==> config.mk <==
export PLATFORM = ihp-sg13g2
export DESIGN_NAME = sibling_stream_merge
export DESIGN_NICKNAME = d
export VERILOG_FILES = /design/src/rtl/sibling_merge_pkg.sv /design/src/rtl/merge_sync_fifo.sv /design/src/rtl/sibling_stream_merge.sv
export SDC_FILE = /design/constraint.sdc
export NUM_CORES = 1
export LEC_CHECK = 0
export ABC_AREA = 1
export ABC_CLOCK_PERIOD_IN_PS = 4100
export BUFFER_PORTS_ARGS = -buffer_cell sg13g2_buf_2
export CELL_PAD_IN_SITES_DETAIL_PLACEMENT = 2
export CELL_PAD_IN_SITES_GLOBAL_PLACEMENT = 2
export CORE_MARGIN = 20
export CORE_UTILIZATION = 37
export CTS_CLUSTER_SIZE = 7
export DETAILED_ROUTE_END_ITERATION = 8
export GPL_TIMING_DRIVEN = 0
export PLACE_DENSITY = 0.85
export SYNTH_ARGS = -nofsm -noshare
export SYNTH_HDL_FRONTEND = slang
export SYNTH_SLANG_ARGS = --single-unit
==> constraint.sdc <==
create_clock -name clk -period 4.1 [get_ports clk]
set_clock_uncertainty 0.1 [all_clocks]
set_input_delay 0.82 -clock clk [delete_from_list [all_inputs] [get_ports clk]]
set_output_delay 0.82 -clock clk [all_outputs]
set_load 0.02 [all_outputs]
==> src/rtl/sibling_merge_pkg.sv <==
// sibling_merge_pkg: shared defaults and types for the sibling stream merge.
package sibling_merge_pkg;

    localparam int N_SRC_DEF      = 5;
    localparam int DATA_W_DEF     = 16;
    localparam int FIFO_DEPTH_DEF = 4;

    // Width of a source index for a group of n siblings.
    function automatic int src_idx_w(input int n);
        return $clog2(n);
    endfunction

    localparam int SRC_W_DEF = $clog2(N_SRC_DEF);

    // FIFO entry layout for the default configuration: source tag above payload.
    typedef struct packed {
        logic [SRC_W_DEF-1:0]  src;
        logic [DATA_W_DEF-1:0] data;
    } merge_entry_t;

endpackage

==> src/rtl/merge_sync_fifo.sv <==
// merge_sync_fifo: single-clock FIFO with registered storage and occupancy output.
module merge_sync_fifo #(
    parameter int WIDTH = 8,
    parameter int DEPTH = 4
) (
    input  logic                   clk,
    input  logic                   rst,
    input  logic                   push,
    input  logic [WIDTH-1:0]       push_data,
    input  logic                   pop,
    output logic [WIDTH-1:0]       head_data,
    output logic [$clog2(DEPTH):0] level
);

    localparam int AW = $clog2(DEPTH);

    logic [AW:0]      wr_ptr_q, wr_ptr_d;
    logic [AW:0]      rd_ptr_q, rd_ptr_d;
    logic [WIDTH-1:0] mem_q [DEPTH];
    logic [WIDTH-1:0] mem_d [DEPTH];
    logic             do_push;
    logic             do_pop;
    logic [AW-1:0]    head_idx;

    // The extra pointer bit tells full from empty; the difference is the occupancy.
    assign level   = wr_ptr_q - rd_ptr_q;
    assign do_push = push && (level < (AW+1)'(DEPTH));
    assign do_pop  = pop && (level != '0);

    // When empty, present the most recently popped slot so the head holds its last value.
    assign head_idx  = (level == '0) ? (rd_ptr_q[AW-1:0] - AW'(1)) : rd_ptr_q[AW-1:0];
    assign head_data = mem_q[head_idx];

    // Next-state for storage and pointers from this cycle's push and pop.
    always_comb begin
        mem_d    = mem_q;
        wr_ptr_d = wr_ptr_q;
        rd_ptr_d = rd_ptr_q;
        if (do_push) begin
            mem_d[wr_ptr_q[AW-1:0]] = push_data;
            wr_ptr_d                = wr_ptr_q + (AW+1)'(1);
        end
        if (do_pop) begin
            rd_ptr_d = rd_ptr_q + (AW+1)'(1);
        end
    end

    // Register storage and pointers; reset empties the FIFO and zeroes storage.
    always_ff @(posedge clk or posedge rst) begin
        if (rst) begin
            wr_ptr_q <= '0;
            rd_ptr_q <= '0;
            for (int i = 0; i < DEPTH; i++) begin
                mem_q[i] <= '0;
            end
        end else begin
            wr_ptr_q <= wr_ptr_d;
            rd_ptr_q <= rd_ptr_d;
            mem_q    <= mem_d;
        end
    end

endmodule

==> src/rtl/sibling_stream_merge.sv <==
// sibling_stream_merge: round-robin merge of sibling valid/ready streams into one tagged stream.
module sibling_stream_merge
    import sibling_merge_pkg::*;
#(
    parameter int N_SRC      = N_SRC_DEF,
    parameter int DATA_W     = DATA_W_DEF,
    parameter int FIFO_DEPTH = FIFO_DEPTH_DEF,
    parameter int CNT_W      = 16
) (
    input  logic                        clk,
    input  logic                        rst,
    input  logic [N_SRC-1:0]            in_valid,
    output logic [N_SRC-1:0]            in_ready,
    input  logic [N_SRC*DATA_W-1:0]     in_data,
    output logic                        out_valid,
    input  logic                        out_ready,
    output logic [DATA_W-1:0]           out_data,
    output logic [$clog2(N_SRC)-1:0]    out_src,
    output logic [$clog2(FIFO_DEPTH):0] fifo_level,
    input  logic                        clear_cnt,
    output logic [CNT_W-1:0]            beat_count
);

    localparam int SRC_W = src_idx_w(N_SRC);
    localparam int LVL_W = $clog2(FIFO_DEPTH) + 1;

    typedef struct packed {
        logic [SRC_W-1:0]  src;
        logic [DATA_W-1:0] data;
    } entry_t;

    logic [SRC_W-1:0]  rr_ptr_q, rr_ptr_d;
    logic [CNT_W-1:0]  beat_count_q, beat_count_d;
    logic [SRC_W-1:0]  grant;
    logic              any_valid;
    logic              space;
    logic              push;
    logic              pop;
    logic [DATA_W-1:0] sel_data;
    entry_t            push_entry;
    entry_t            head_entry;

    // First valid source at or after ptr, wrapping explicitly at N_SRC; ptr if none is valid.
    function automatic logic [SRC_W-1:0] pick_grant(input logic [N_SRC-1:0] valid,
                                                    input logic [SRC_W-1:0] ptr);
        logic [SRC_W-1:0] sel;
        logic [SRC_W:0]   cand;
        sel = ptr;
        for (int k = N_SRC - 1; k >= 0; k--) begin
            cand = {1'b0, ptr} + (SRC_W+1)'(k);
            if (cand >= (SRC_W+1)'(N_SRC)) begin
                cand = cand - (SRC_W+1)'(N_SRC);
            end
            if (valid[cand[SRC_W-1:0]]) begin
                sel = cand[SRC_W-1:0];
            end
        end
        return sel;
    endfunction

    // Arbitration: space comes only from the registered level, so a same-cycle pop never frees a slot.
    always_comb begin
        grant     = pick_grant(in_valid, rr_ptr_q);
        any_valid = |in_valid;
        space     = fifo_level < LVL_W'(FIFO_DEPTH);
        push      = space && any_valid && !rst;
        in_ready  = '0;
        sel_data  = '0;
        for (int i = 0; i < N_SRC; i++) begin
            if (grant == SRC_W'(i)) begin
                in_ready[i] = push;
                sel_data    = in_data[i*DATA_W +: DATA_W];
            end
        end
        push_entry.src  = grant;
        push_entry.data = sel_data;
    end

    // Pointer moves past the granted source on a push; the counter saturates and clear wins.
    always_comb begin
        rr_ptr_d = rr_ptr_q;
        if (push) begin
            rr_ptr_d = (grant == SRC_W'(N_SRC - 1)) ? '0 : grant + SRC_W'(1);
        end
        beat_count_d = beat_count_q;
        if (clear_cnt) begin
            beat_count_d = '0;
        end else if (push && (beat_count_q != '1)) begin
            beat_count_d = beat_count_q + CNT_W'(1);
        end
    end

    // Arbiter pointer and beat counter registers.
    always_ff @(posedge clk or posedge rst) begin
        if (rst) begin
            rr_ptr_q     <= '0;
            beat_count_q <= '0;
        end else begin
            rr_ptr_q     <= rr_ptr_d;
            beat_count_q <= beat_count_d;
        end
    end

    merge_sync_fifo #(
        .WIDTH ($bits(entry_t)),
        .DEPTH (FIFO_DEPTH)
    ) u_fifo (
        .clk       (clk),
        .rst       (rst),
        .push      (push),
        .push_data (push_entry),
        .pop       (pop),
        .head_data (head_entry),
        .level     (fifo_level)
    );

    assign out_valid  = (fifo_level != '0);
    assign pop        = out_valid && out_ready;
    assign out_data   = head_entry.data;
    assign out_src    = head_entry.src;
    assign beat_count = beat_count_q;

endmodule

==> impl_metrics.csv, run 1 <==
group,metric,value,unit
route,drt-total-wl,36.77,mm
clocking,clk_latency,0.30,ns
sta,final.min_clock_period,3.776,ns
die,fp-row-count,45,
placement,hpwlAfterDp,29.24,mm
final_layout,fill_cells,2046,
critical_path,cp_num_buf_inv,8,
route,dr.pass1.iters,4,
grt,grt_usage,10.80,%
grt,use_metal2,26.84,%
critical_path,crit_type,"flop to output pin",
route,wl_per_cell,33.64,um
route,via_per_inst,5.979,
critical_path,critPathTopFamily,"simple AND/OR/NAND/NOR gates",
min_path,hold_path_class,"flop to flop",
die,start_util,38.20,%
critical_path,cp_max_fo,8,
clocking,clk_pin_slew,0.03,ns
synthesis,yosysWarnings,1,
clocking,ctsHoldBuffers,0,
final_layout,antennaDiodeCount,0,
critical_path,end_kind,"output pin",
clocking,cts-root-buf,"buf_8",
grt,metal4_usage,0.1728,%
grt,antenna_found_initial,0,
synthesis,syn_nets,957,
placement,place_congestion,0.5939,
die,ioPinCount,133,
final_layout,nets,1173,
clocking,htree_levels,4,
die,core,29800,um^2
sta,fin_crit_sh,92.10,%
route,drtIter0Drc,269,
synthesis,synth_cell_types,29,
grt,grt_pass1_vias,7055,
clocking,cts_buffer_depth,2,
critical_path,path_common_cell,"nand2_1",
die,taps,0,
die,die_area,46400,um^2
sta,setup_viol,0,
critical_path,critPathMaxStageDelay,0.19,ns
synthesis,ys_seq_area_share,43.46,%
synthesis,synth_cells,868,
synthesis,synth_seq_cells,101,
clocking,cts_tree,"built",
critical_path,crit_slowest_cell,"buf_1",
clocking,cts_sinks,101,
run,cap_violations,0,
sta,holdWs,0.1894,ns
route,wl_metal3,16.55,mm
critical_path,crit_required,3.18,ns
sta,max_freq,0.2648,GHz
route,metal2_length,19.62,mm
sta,slew_violations,0,
final_layout,drive_gt1_share,20.59,%
grt,grt_overflow,0,
sta,rsz0062_at_grt,"false",
synthesis,synth_area,11390,um^2
route,detail-route-antenna-nets,0,
die,dieWidth,215.4,um
route,via_count,6535,
outcome,status,"finished with violations",
outcome,violations,"fanout limit",
critical_path,arrival,2.86,ns
final_layout,area_growth,21.85,%
grt,grt_max_degree,17,
sta,tightest_slew,0.3335,ns
critical_path,start_kind,"flop",
sta,tns,0,ns
grt,top_usage_layer,"Metal2",
route,wl_metal4,579,um
final_layout,seq_area,4948,um^2
clocking,cts_made_buffers,17,
grt,grt_pass1_wl,54.70,mm
sta,hold_viol_final,0,
sta,drv_fanout,1,
placement,portBuffers,132,
sta,slew_headroom,86.70,%
final_layout,multi_input_area,5519,um^2
synthesis,synth.avg_cell_area,13.12,um^2
route,drc_errors,0,
grt,grtUsagemetal3,17.21,%
die,die_h,215.4,um
==> metrics by stage <==
step / util, % / cells / area (um^2) / setup WS [ns]
after floorplan: - / 868 / 11390 / 1.187
after global placement: 42.22 / 1000 / 12580 / 0.3300
after detailed placement: 43.73 / 1062 / 13030 / 0.3092
after CTS: 46.45 / 1090 / 13840 / 0.05944
after global routing: 46.55 / 1093 / 13870 / 0.01791
final: 46.55 / 1093 / 13870 / 0.3240
==> synth_stat cells, drive strengths merged <==
master / number / area, um^2
a22oi: 20 / 217.0
a21oi: 89 / 818.3
inv: 68 / 393.7
nand2: 334 / 2533
buf: 48 / 524.4
nor2: 69 / 511.7
nand3b: 1 / 12.70
nor2b: 25 / 263.1
nand3: 26 / 235.9
nand2b: 2 / 29.03
xor2: 2 / 29.03
o21ai: 11 / 99.79
or2: 1 / 9.072
nor3: 31 / 288.5
dfrbpq: 101 / 4948
xnor2: 11 / 159.7
and2: 2 / 18.14
nand4: 23 / 250.4
nor4: 4 / 43.55
==> final timing paths <==
kind                                                     start                             end  slack (ns)  cells past startpoint
worst max-delay path                   rr_ptr_q[0]$_DFFE_PP0P_                     in_ready[4]        0.32                     25
worst min-delay path            u_fifo.rd_ptr_q[2]$_DFFE_PP0P_  u_fifo.rd_ptr_q[2]$_DFFE_PP0P_        0.19                      1
worst max register to register         rr_ptr_q[1]$_DFFE_PP0P_    u_fifo.mem_q[29]$_DFFE_PP0P_        1.07                     28
worst min register to register  u_fifo.rd_ptr_q[2]$_DFFE_PP0P_  u_fifo.rd_ptr_q[2]$_DFFE_PP0P_        0.19                      1
max in group asynchronous                                  rst     u_fifo.mem_q[2]$_DFFE_PP0P_        2.21                      6
min in group asynchronous                                  rst  u_fifo.wr_ptr_q[2]$_DFFE_PP0P_        0.90                      3
==> layout make-up <==
type                    instances  share of cell area, %
plain buffers                  48                  3.780
clock buffers                  17                  5.402
clock inverters                11                 0.4316
inverters                      68                  2.851
multi-input cells             651                  39.79
flip-flops and latches        101                  35.67
repair buffers                197                  12.08
==> kinds of logic (layout without fill, tap and decap cells) <==
| family | after synthesis | in the layout | synth area share, % |
|---|---|---|---|
| DFF | 101 | 101 | 43.46 |
| xor gates and xnor gates | 13 | 13 | 1.657 |
| AOI/OAI and AO/OA | 120 | 120 | 9.970 |
| buffers and inverters | 116 | 341 | 8.064 |
| and+or+nand+nor | 518 | 518 | 36.85 |
==> cells in the final DEF, fill, tap and decap left out, drive strengths merged <==
master and instances:
inv 79, buf 262, a21oi 89, nand4 23, nor4 4, xor2 2
a22oi 20, o21ai 11, nor3 31, nor2 69, nand3b 1, nand3 26
nor2b 25, nand2b 2, xnor2 11, dfrbpq 101, nand2 334, and2 2
or2 1
==> per-layer routing <==
layer   share of wire, %  vias to the layer above
Metal5             0.065                        -
Metal4               1.6                        3
Metal3                45                       91
Metal2                53                     3120
Metal1                 -                     3321
==> state kept, by name, summed over array words and instances, names as in the netlist <==
name / count
u_fifo.mem_q: 76
beat_count: 16
rr_ptr_q: 3
u_fifo.rd_ptr_q: 3
u_fifo.wr_ptr_q: 3
==> timing repair <==
action | CTS | global route
endpoints found under the setup margin | 0 | 2
resized for setup | 0 | 1
setup buffers | 0 | 3
Power of run 1 is left out: the tool's default activity adds up to more than one toggle a clock period on the data nets, which glitch-free logic cannot reach.
==> run 2: changes to the inputs <==
--- a/config.mk
+++ b/config.mk
@@ -11,11 +11,12 @@
 export CELL_PAD_IN_SITES_DETAIL_PLACEMENT = 2
 export CELL_PAD_IN_SITES_GLOBAL_PLACEMENT = 2
 export CORE_MARGIN = 20
-export CORE_UTILIZATION = 37
+export CORE_UTILIZATION = 38
 export CTS_CLUSTER_SIZE = 7
 export DETAILED_ROUTE_END_ITERATION = 8
 export GPL_TIMING_DRIVEN = 0
-export PLACE_DENSITY = 0.85
+export PLACE_DENSITY = 0.87
 export SYNTH_ARGS = -nofsm -noshare
 export SYNTH_HDL_FRONTEND = slang
+export SYNTH_HIERARCHICAL = 1
 export SYNTH_SLANG_ARGS = --single-unit
==> impl_metrics.csv, run 2 <==
group,metric,value,unit
synthesis,synth_area_leader_cell,"dfrbpq_1",
critical_path,crit_type,"flop to output pin",
final_layout,final_cells,1108,
synthesis,muxShareOfSynthArea,0,%
grt,grt_max_degree,17,
placement,dp.cells,1080,
clocking,ctsHoldBuffers,0,
critical_path,crit_required,3.18,ns
die,fp-row-count,45,
die,taps,0,
grt,antenna_found_initial,0,
sta,hold_viol_final,0,
sta,drv_fanout,1,
critical_path,start_kind,"flop",
clocking,cts_tree,"built",
synthesis,yosysTopAreaCellShare,42.34,%
sta,max_freq,0.2616,GHz
synthesis,ys_top_cells_by_area,"dfrbpq_1 (42%), nand2_1 (13%), nand3_1 (8.2%)",
synthesis,ys_seq_area_share,42.34,%
grt,grt_overflow,0,
clocking,cts_made_buffers,17,
clocking,cts_setup_buffers,0,
sta,holdWs,0.1886,ns
final_layout,seq_area,4948,um^2
critical_path,crit_chain,"xnor2_1 > buf_4 > buf_1 > nand3_1 > nand2_1 > nand2_1 > nand2_1 > nand2_1 > nand2_1 > nand2_1 > nand2_1 > nand2_1 > nand2_1 > nand2_2 > nand2_1 > buf_4 > buf_1 > buf_2 > buf_1 > and2_1 > and2_1 > buf_2",
sta,fin_crit_sh,93.22,%
final_layout,final_cell_mix,"nand2_1 (202), buf_2 (145), nand3_1 (106), dfrbpq_1 (101), o21ai_1 (92)",
critical_path,critPathMaxStageDelay,0.28,ns
sta,rsz0062_at_grt,"false",
clocking,clk_latency,0.30,ns
die,die_area,46380,um^2
critical_path,arrival,2.90,ns
route,wl_per_cell,34.56,um
die,die_h,215.4,um
synthesis,synth-simple-area-share,36.33,%
clocking,htree_levels,4,
synthesis,synth_xor_area_share,1.242,%
placement,place_ws,0.3305,ns
synthesis,synth_area,11690,um^2
clocking,cts_buffer_depth,2,
sta,tightest_slew,0.3972,ns
critical_path,crit_slowest_cell,"dfrbpq_1",
grt,grt_usage,11.20,%
clocking,cts-root-buf,"buf_8",
critical_path,critPathTopFamily,"simple AND/OR/NAND/NOR gates",
synthesis,synth.avg_cell_area,13.25,um^2
final_layout,nets,1188,
synthesis,synth_seq_cells,101,
final_layout,largest_register_ffs,76,
die,dieWidth,215.4,um
grt,grt_pass1_vias,7320,
die,core,29800,um^2
sta,slew_headroom,84.16,%
route,via_per_inst,6.135,
synthesis,synth_comb_area_leader,"simple AND/OR/NAND/NOR gates",
final_layout,drive_gt1_share,19.49,%
route,wl_metal3,16.21,mm
outcome,violations,"fanout limit",
critical_path,end_kind,"output pin",
final_layout,multi_input_area,5617,um^2
critical_path,cp_num_buf_inv,7,
synthesis,synth_most_common_cell,"nand2_1",
placement,place_congestion,0.6017,
sta,worst_slack,0.2779,ns
synthesis,ys.flop_type,"dfrbpq_1",
clocking,cts_sinks,101,
final_layout,final_common_cell,"nand2_1",
final_layout,largest_register,"u_fifo/mem_q",
synthesis,syn_nets,971,
synthesis,yosysWarnings,4,
route,metal2_length,21.06,mm
sta,slew_violations,0,
final_layout,antennaDiodeCount,0,
run,cap_violations,0,
die,ioPinCount,133,
route,detail-route-antenna-nets,0,
min_path,hold_path_class,"flop to flop",
grt,grt_pass1_wl,56.87,mm
route,drc_errors,0,
route,wl_metal4,956,um
route,drtIter0Drc,325,
final_layout,area_growth,21.27,%
final_layout,fill_cells,2040,
route,dr.pass1.iters,4,
sta,tns,0,ns
clocking,clk_pin_slew,0.03,ns
placement,portBuffers,131,
synthesis,synthTopCellsByCount,"nand2_1 (202), nand3_1 (106), dfrbpq_1 (101)",
route,drt-total-wl,38.29,mm
sta,final.min_clock_period,3.822,ns
critical_path,cp_max_fo,8,
synthesis,synth_cell_types,29,
synthesis,synth_compound_area_share,10.49,%
route,via_count,6798,
synthesis,synth_cells,882,
outcome,status,"finished with violations",
die,start_util,39.21,%
sta,setup_viol,0,
critical_path,path_common_cell,"nand2_1",
placement,hpwlAfterDp,30.74,mm
[run 2: cell count changes in the layout (fill, tap and decap cells not counted), moves of 20 or more]
cell	delta
a21oi_1	-56
nand2_1	-102
nand2b_1	+42
nand3_1	+80
nor2_1	-20
nor2b_1	+24
o21ai_1	+81
[run 2: worst paths after layout]
path | startpoint | to | slack [ns] | cells past startpoint
setup / recovery | rr_ptr_q[0]$_DFFE_PP0P_ | in_ready[3] | 0.28 | 22
max in group asynchronous | rst | u_fifo/wr_ptr_q[1]$_DFFE_PP0P_ | 2.37 | 5
setup reg to reg | rr_ptr_q[0]$_DFFE_PP0P_ | u_fifo/mem_q[12]$_DFFE_PP0P_ | 1.01 | 25
hold reg to reg | u_fifo/mem_q[64]$_DFFE_PP0P_ | u_fifo/mem_q[64]$_DFFE_PP0P_ | 0.19 | 2
hold / removal | u_fifo/mem_q[64]$_DFFE_PP0P_ | u_fifo/mem_q[64]$_DFFE_PP0P_ | 0.19 | 2
min in group asynchronous | rst | u_fifo/mem_q[6]$_DFFE_PP0P_ | 0.87 | 3
[run 2: stage by stage]
stage                     instance area [um^2]  utilization, %
after global routing                     14170           47.56
after detailed placement                 13360           44.83
after floorplan                          11690               -
after global placement                   12880           43.20
after CTS                                14170           47.55
final                                    14170           47.56
[run 2: routing by layer]
layer | vias to the layer above | share of wire, % | GRT usage, %
Metal1 | 3382 | - | -
Metal2 | 3307 | 55 | 28.79
Metal3 | 107 | 42 | 16.86
Metal4 | 2 | 2.5 | 0.4033
Metal5 | - | 0.16 | 0.06095
[run 2: kinds of logic (layout without fill, tap and decap cells)]
| family | after synthesis | after routing |
|---|---|---|
| xor+xnor | 10 | 10 |
| flops | 101 | 101 |
| buf+inv | 136 | 362 |
| compound gates | 132 | 132 |
| simple gates | 503 | 503 |
[run 2: worst register-to-register path: cells and delay by family, from the launching register on]
| kind | cells | stage delay [ns] |
|---|---|---|
| AO/OA/AOI/OAI | 1 | 0.11 |
| XOR/XNOR | 1 | 0.15 |
| buffers and inverters | 7 | 1.12 |
| flip-flops | 1 | 0.28 |
| AND/OR/NAND/NOR | 16 | 1.18 |
[run 2: layout make-up]
class,count,area share [%]
multi-input combinational,645,39.64
clock inverter,11,0.4225
inverter,84,3.341
timing repair buffer,198,11.83
buffer,52,4.570
clock buffer,17,5.287
sequential,101,34.91
[run 2: what timing repair did]
| item | 4_1_cts | 5_1_grt |
|---|---|---|
| resized for setup | 0 | 1 |
| endpoints found under the hold margin | 0 | 0 |
| setup endpoints to repair | 0 | 1 |
Power of run 2 is left out for the same reason.
==> run 3: changes to the inputs <==
--- a/config.mk
+++ b/config.mk
@@ -16,6 +16,7 @@
 export DETAILED_ROUTE_END_ITERATION = 8
 export GPL_TIMING_DRIVEN = 0
 export PLACE_DENSITY = 0.87
+export REMOVE_ABC_BUFFERS = 1
 export SYNTH_ARGS = -nofsm -noshare
 export SYNTH_HDL_FRONTEND = slang
 export SYNTH_HIERARCHICAL = 1
==> impl_metrics.csv, run 3 (synthesized netlist as in run 2, its figures left out) <==
group,metric,value,unit
min_path,hold_path_class,"flop to flop",
clocking,cts_buffer_depth,2,
placement,hpwlAfterDp,28.07,mm
critical_path,r2r-end,"u_fifo/mem_q[29]$_DFFE_PP0P_",
outcome,violations,"fanout limit",
grt,grt_usage,10.53,%
route,dr.pass1.iters,5,
min_path,worstHoldPathCells,2,
sta,fin_crit_sh,93.17,%
critical_path,crit_slowest_cell,"a21oi_2",
clocking,htree_levels,4,
die,die_h,215.4,um
clocking,clk_latency,0.30,ns
die,fp-row-count,45,
clocking,cts-root-buf,"buf_8",
route,via_per_inst,6.135,
die,start_util,39.21,%
critical_path,cp_max_fo,8,
grt,antenna_found_initial,0,
run,cap_violations,0,
sta,tightest_slew,0.3645,ns
critical_path,reg2reg_depth,21,
sta,setup_viol,0,
final_layout,final_common_cell,"nand2_1",
route,via_count,6681,
die,core,29800,um^2
die,dieWidth,215.4,um
sta,hold_viol_final,0,
route,detail-route-antenna-nets,0,
clocking,cts_made_buffers,17,
route,drc_errors,0,
final_layout,largest_register,"u_fifo/mem_q",
critical_path,crit_type,"flop to output pin",
sta,drv_fanout,1,
sta,holdWs,0.1885,ns
route,drt-total-wl,36.44,mm
sta,rsz0062_at_grt,"false",
grt,grt_pass1_wl,54.12,mm
final_layout,final_cell_mix,"nand2_1 (201), buf_2 (139), nand3_1 (106), dfrbpq_1 (101), o21ai_1 (92)",
critical_path,path_common_cell,"buf_2",
final_layout,drive_gt1_share,17.54,%
sta,max_freq,0.2618,GHz
die,taps,0,
outcome,status,"finished with violations",
sta,slew_violations,0,
min_path,hp-start,"u_fifo/mem_q[72]$_DFFE_PP0P_",
final_layout,area_growth,18.24,%
critical_path,crit_required,3.18,ns
final_layout,utilization,46.37,%
clocking,clk_pin_slew,0.03,ns
clocking,cts_sinks,101,
final_layout,antennaDiodeCount,0,
critical_path,crit_chain,"buf_2 > xnor2_1 > buf_4 > nor2_2 > o21ai_1 > buf_2 > a22oi_1 > nor2_2 > inv_1 > a21oi_1 > nand2_2 > a21oi_2 > buf_2 > nand2_2 > buf_2 > nor2_1 > buf_2",
route,wl_per_cell,33.46,um
grt,grt_max_degree,17,
critical_path,end_kind,"output pin",
die,ioPinCount,133,
sta,slew_headroom,85.46,%
critical_path,start_kind,"flop",
critical_path,critPathMaxStageDelay,0.28,ns
grt,grt_pass1_vias,7149,
critical_path,regToRegSetupSlack,0.77,ns
placement,place_congestion,0.5494,
placement,portBuffers,132,
final_layout,fill_cells,2081,
final_layout,nets,1169,
die,die_area,46380,um^2
grt,grt_overflow,0,
min_path,whs_endpoint,"u_fifo/mem_q[72]$_DFFE_PP0P_",
critical_path,arrival,2.90,ns
route,drtIter0Drc,281,
clocking,cts_tree,"built",
final_layout,largest_register_ffs,76,
sta,final.min_clock_period,3.820,ns
critical_path,reg2reg_from,"rr_ptr_q[2]$_DFFE_PP0P_",
run 3: routing by layer:
layer | track usage [%] | wire length, um | vias up
Metal1 | - | - | 3348
Metal2 | 26.63 | 19040 | 3192
Metal3 | 16.35 | 16030 | 139
Metal4 | 0.2688 | 1352 | 2
Metal5 | 0 | 14 | -
run 3: metrics by stage:
step                area [um^2]  worst slack, ns  std cells  setup TNS (ns)
global placement          12240          -0.9967        962          -51.93
detailed placement        12940          -0.1894       1059         -0.2925
finish                    13820           0.2799       1089               0
global route              13820          0.01032       1089               0
CTS                       13770          0.02367       1089               0
floorplan                 11040           0.6518        830               0
run 3: what timing repair did:
item                                    CTS  global route
gates cloned                              0             0
setup buffers                             2             3
pin swaps                                 2             0
resized for setup                         6             8
endpoints found under the setup margin    5             5
hold buffers                              0             0
run 3: worst max path at each step:
stage	from	end	slack, ns	cells past startpoint
finish	rr_ptr_q[2]$_DFFE_PP0P_	in_ready[2]	0.28	17
global route	rr_ptr_q[2]$_DFFE_PP0P_	in_ready[2]	0.01	17
CTS	rr_ptr_q[2]$_DFFE_PP0P_	in_ready[0]	0.02	17
detailed placement	in_valid[3]	in_ready[0]	-0.19	16
global placement	rr_ptr_q[2]$_DFFE_PP0P_	in_ready[0]	-1.0	12
floorplan	in_valid[2]	in_ready[4]	0.65	9
run 3: worst max-delay path, delay by kind of cell (launching register included):
| kind | cells | cell delay [ns] |
|---|---|---|
| buf+inv | 7 | 1.10 |
| compound gates | 4 | 0.76 |
| simple gates | 5 | 0.38 |
| xor+xnor | 1 | 0.16 |
| flops | 1 | 0.18 |
run 3: cell type report:
cell class                 count  area [um^2]  share of cell area [%]
clock buffer                  17        749.3                   5.423
clock inverter                11        59.88                  0.4333
inverter                      84        473.6                   3.427
multi-input combinational    645         5621                   40.68
sequential                   101         4948                   35.81
timing repair buffer         231         1967                   14.23
Power of run 3 is left out for the same reason.
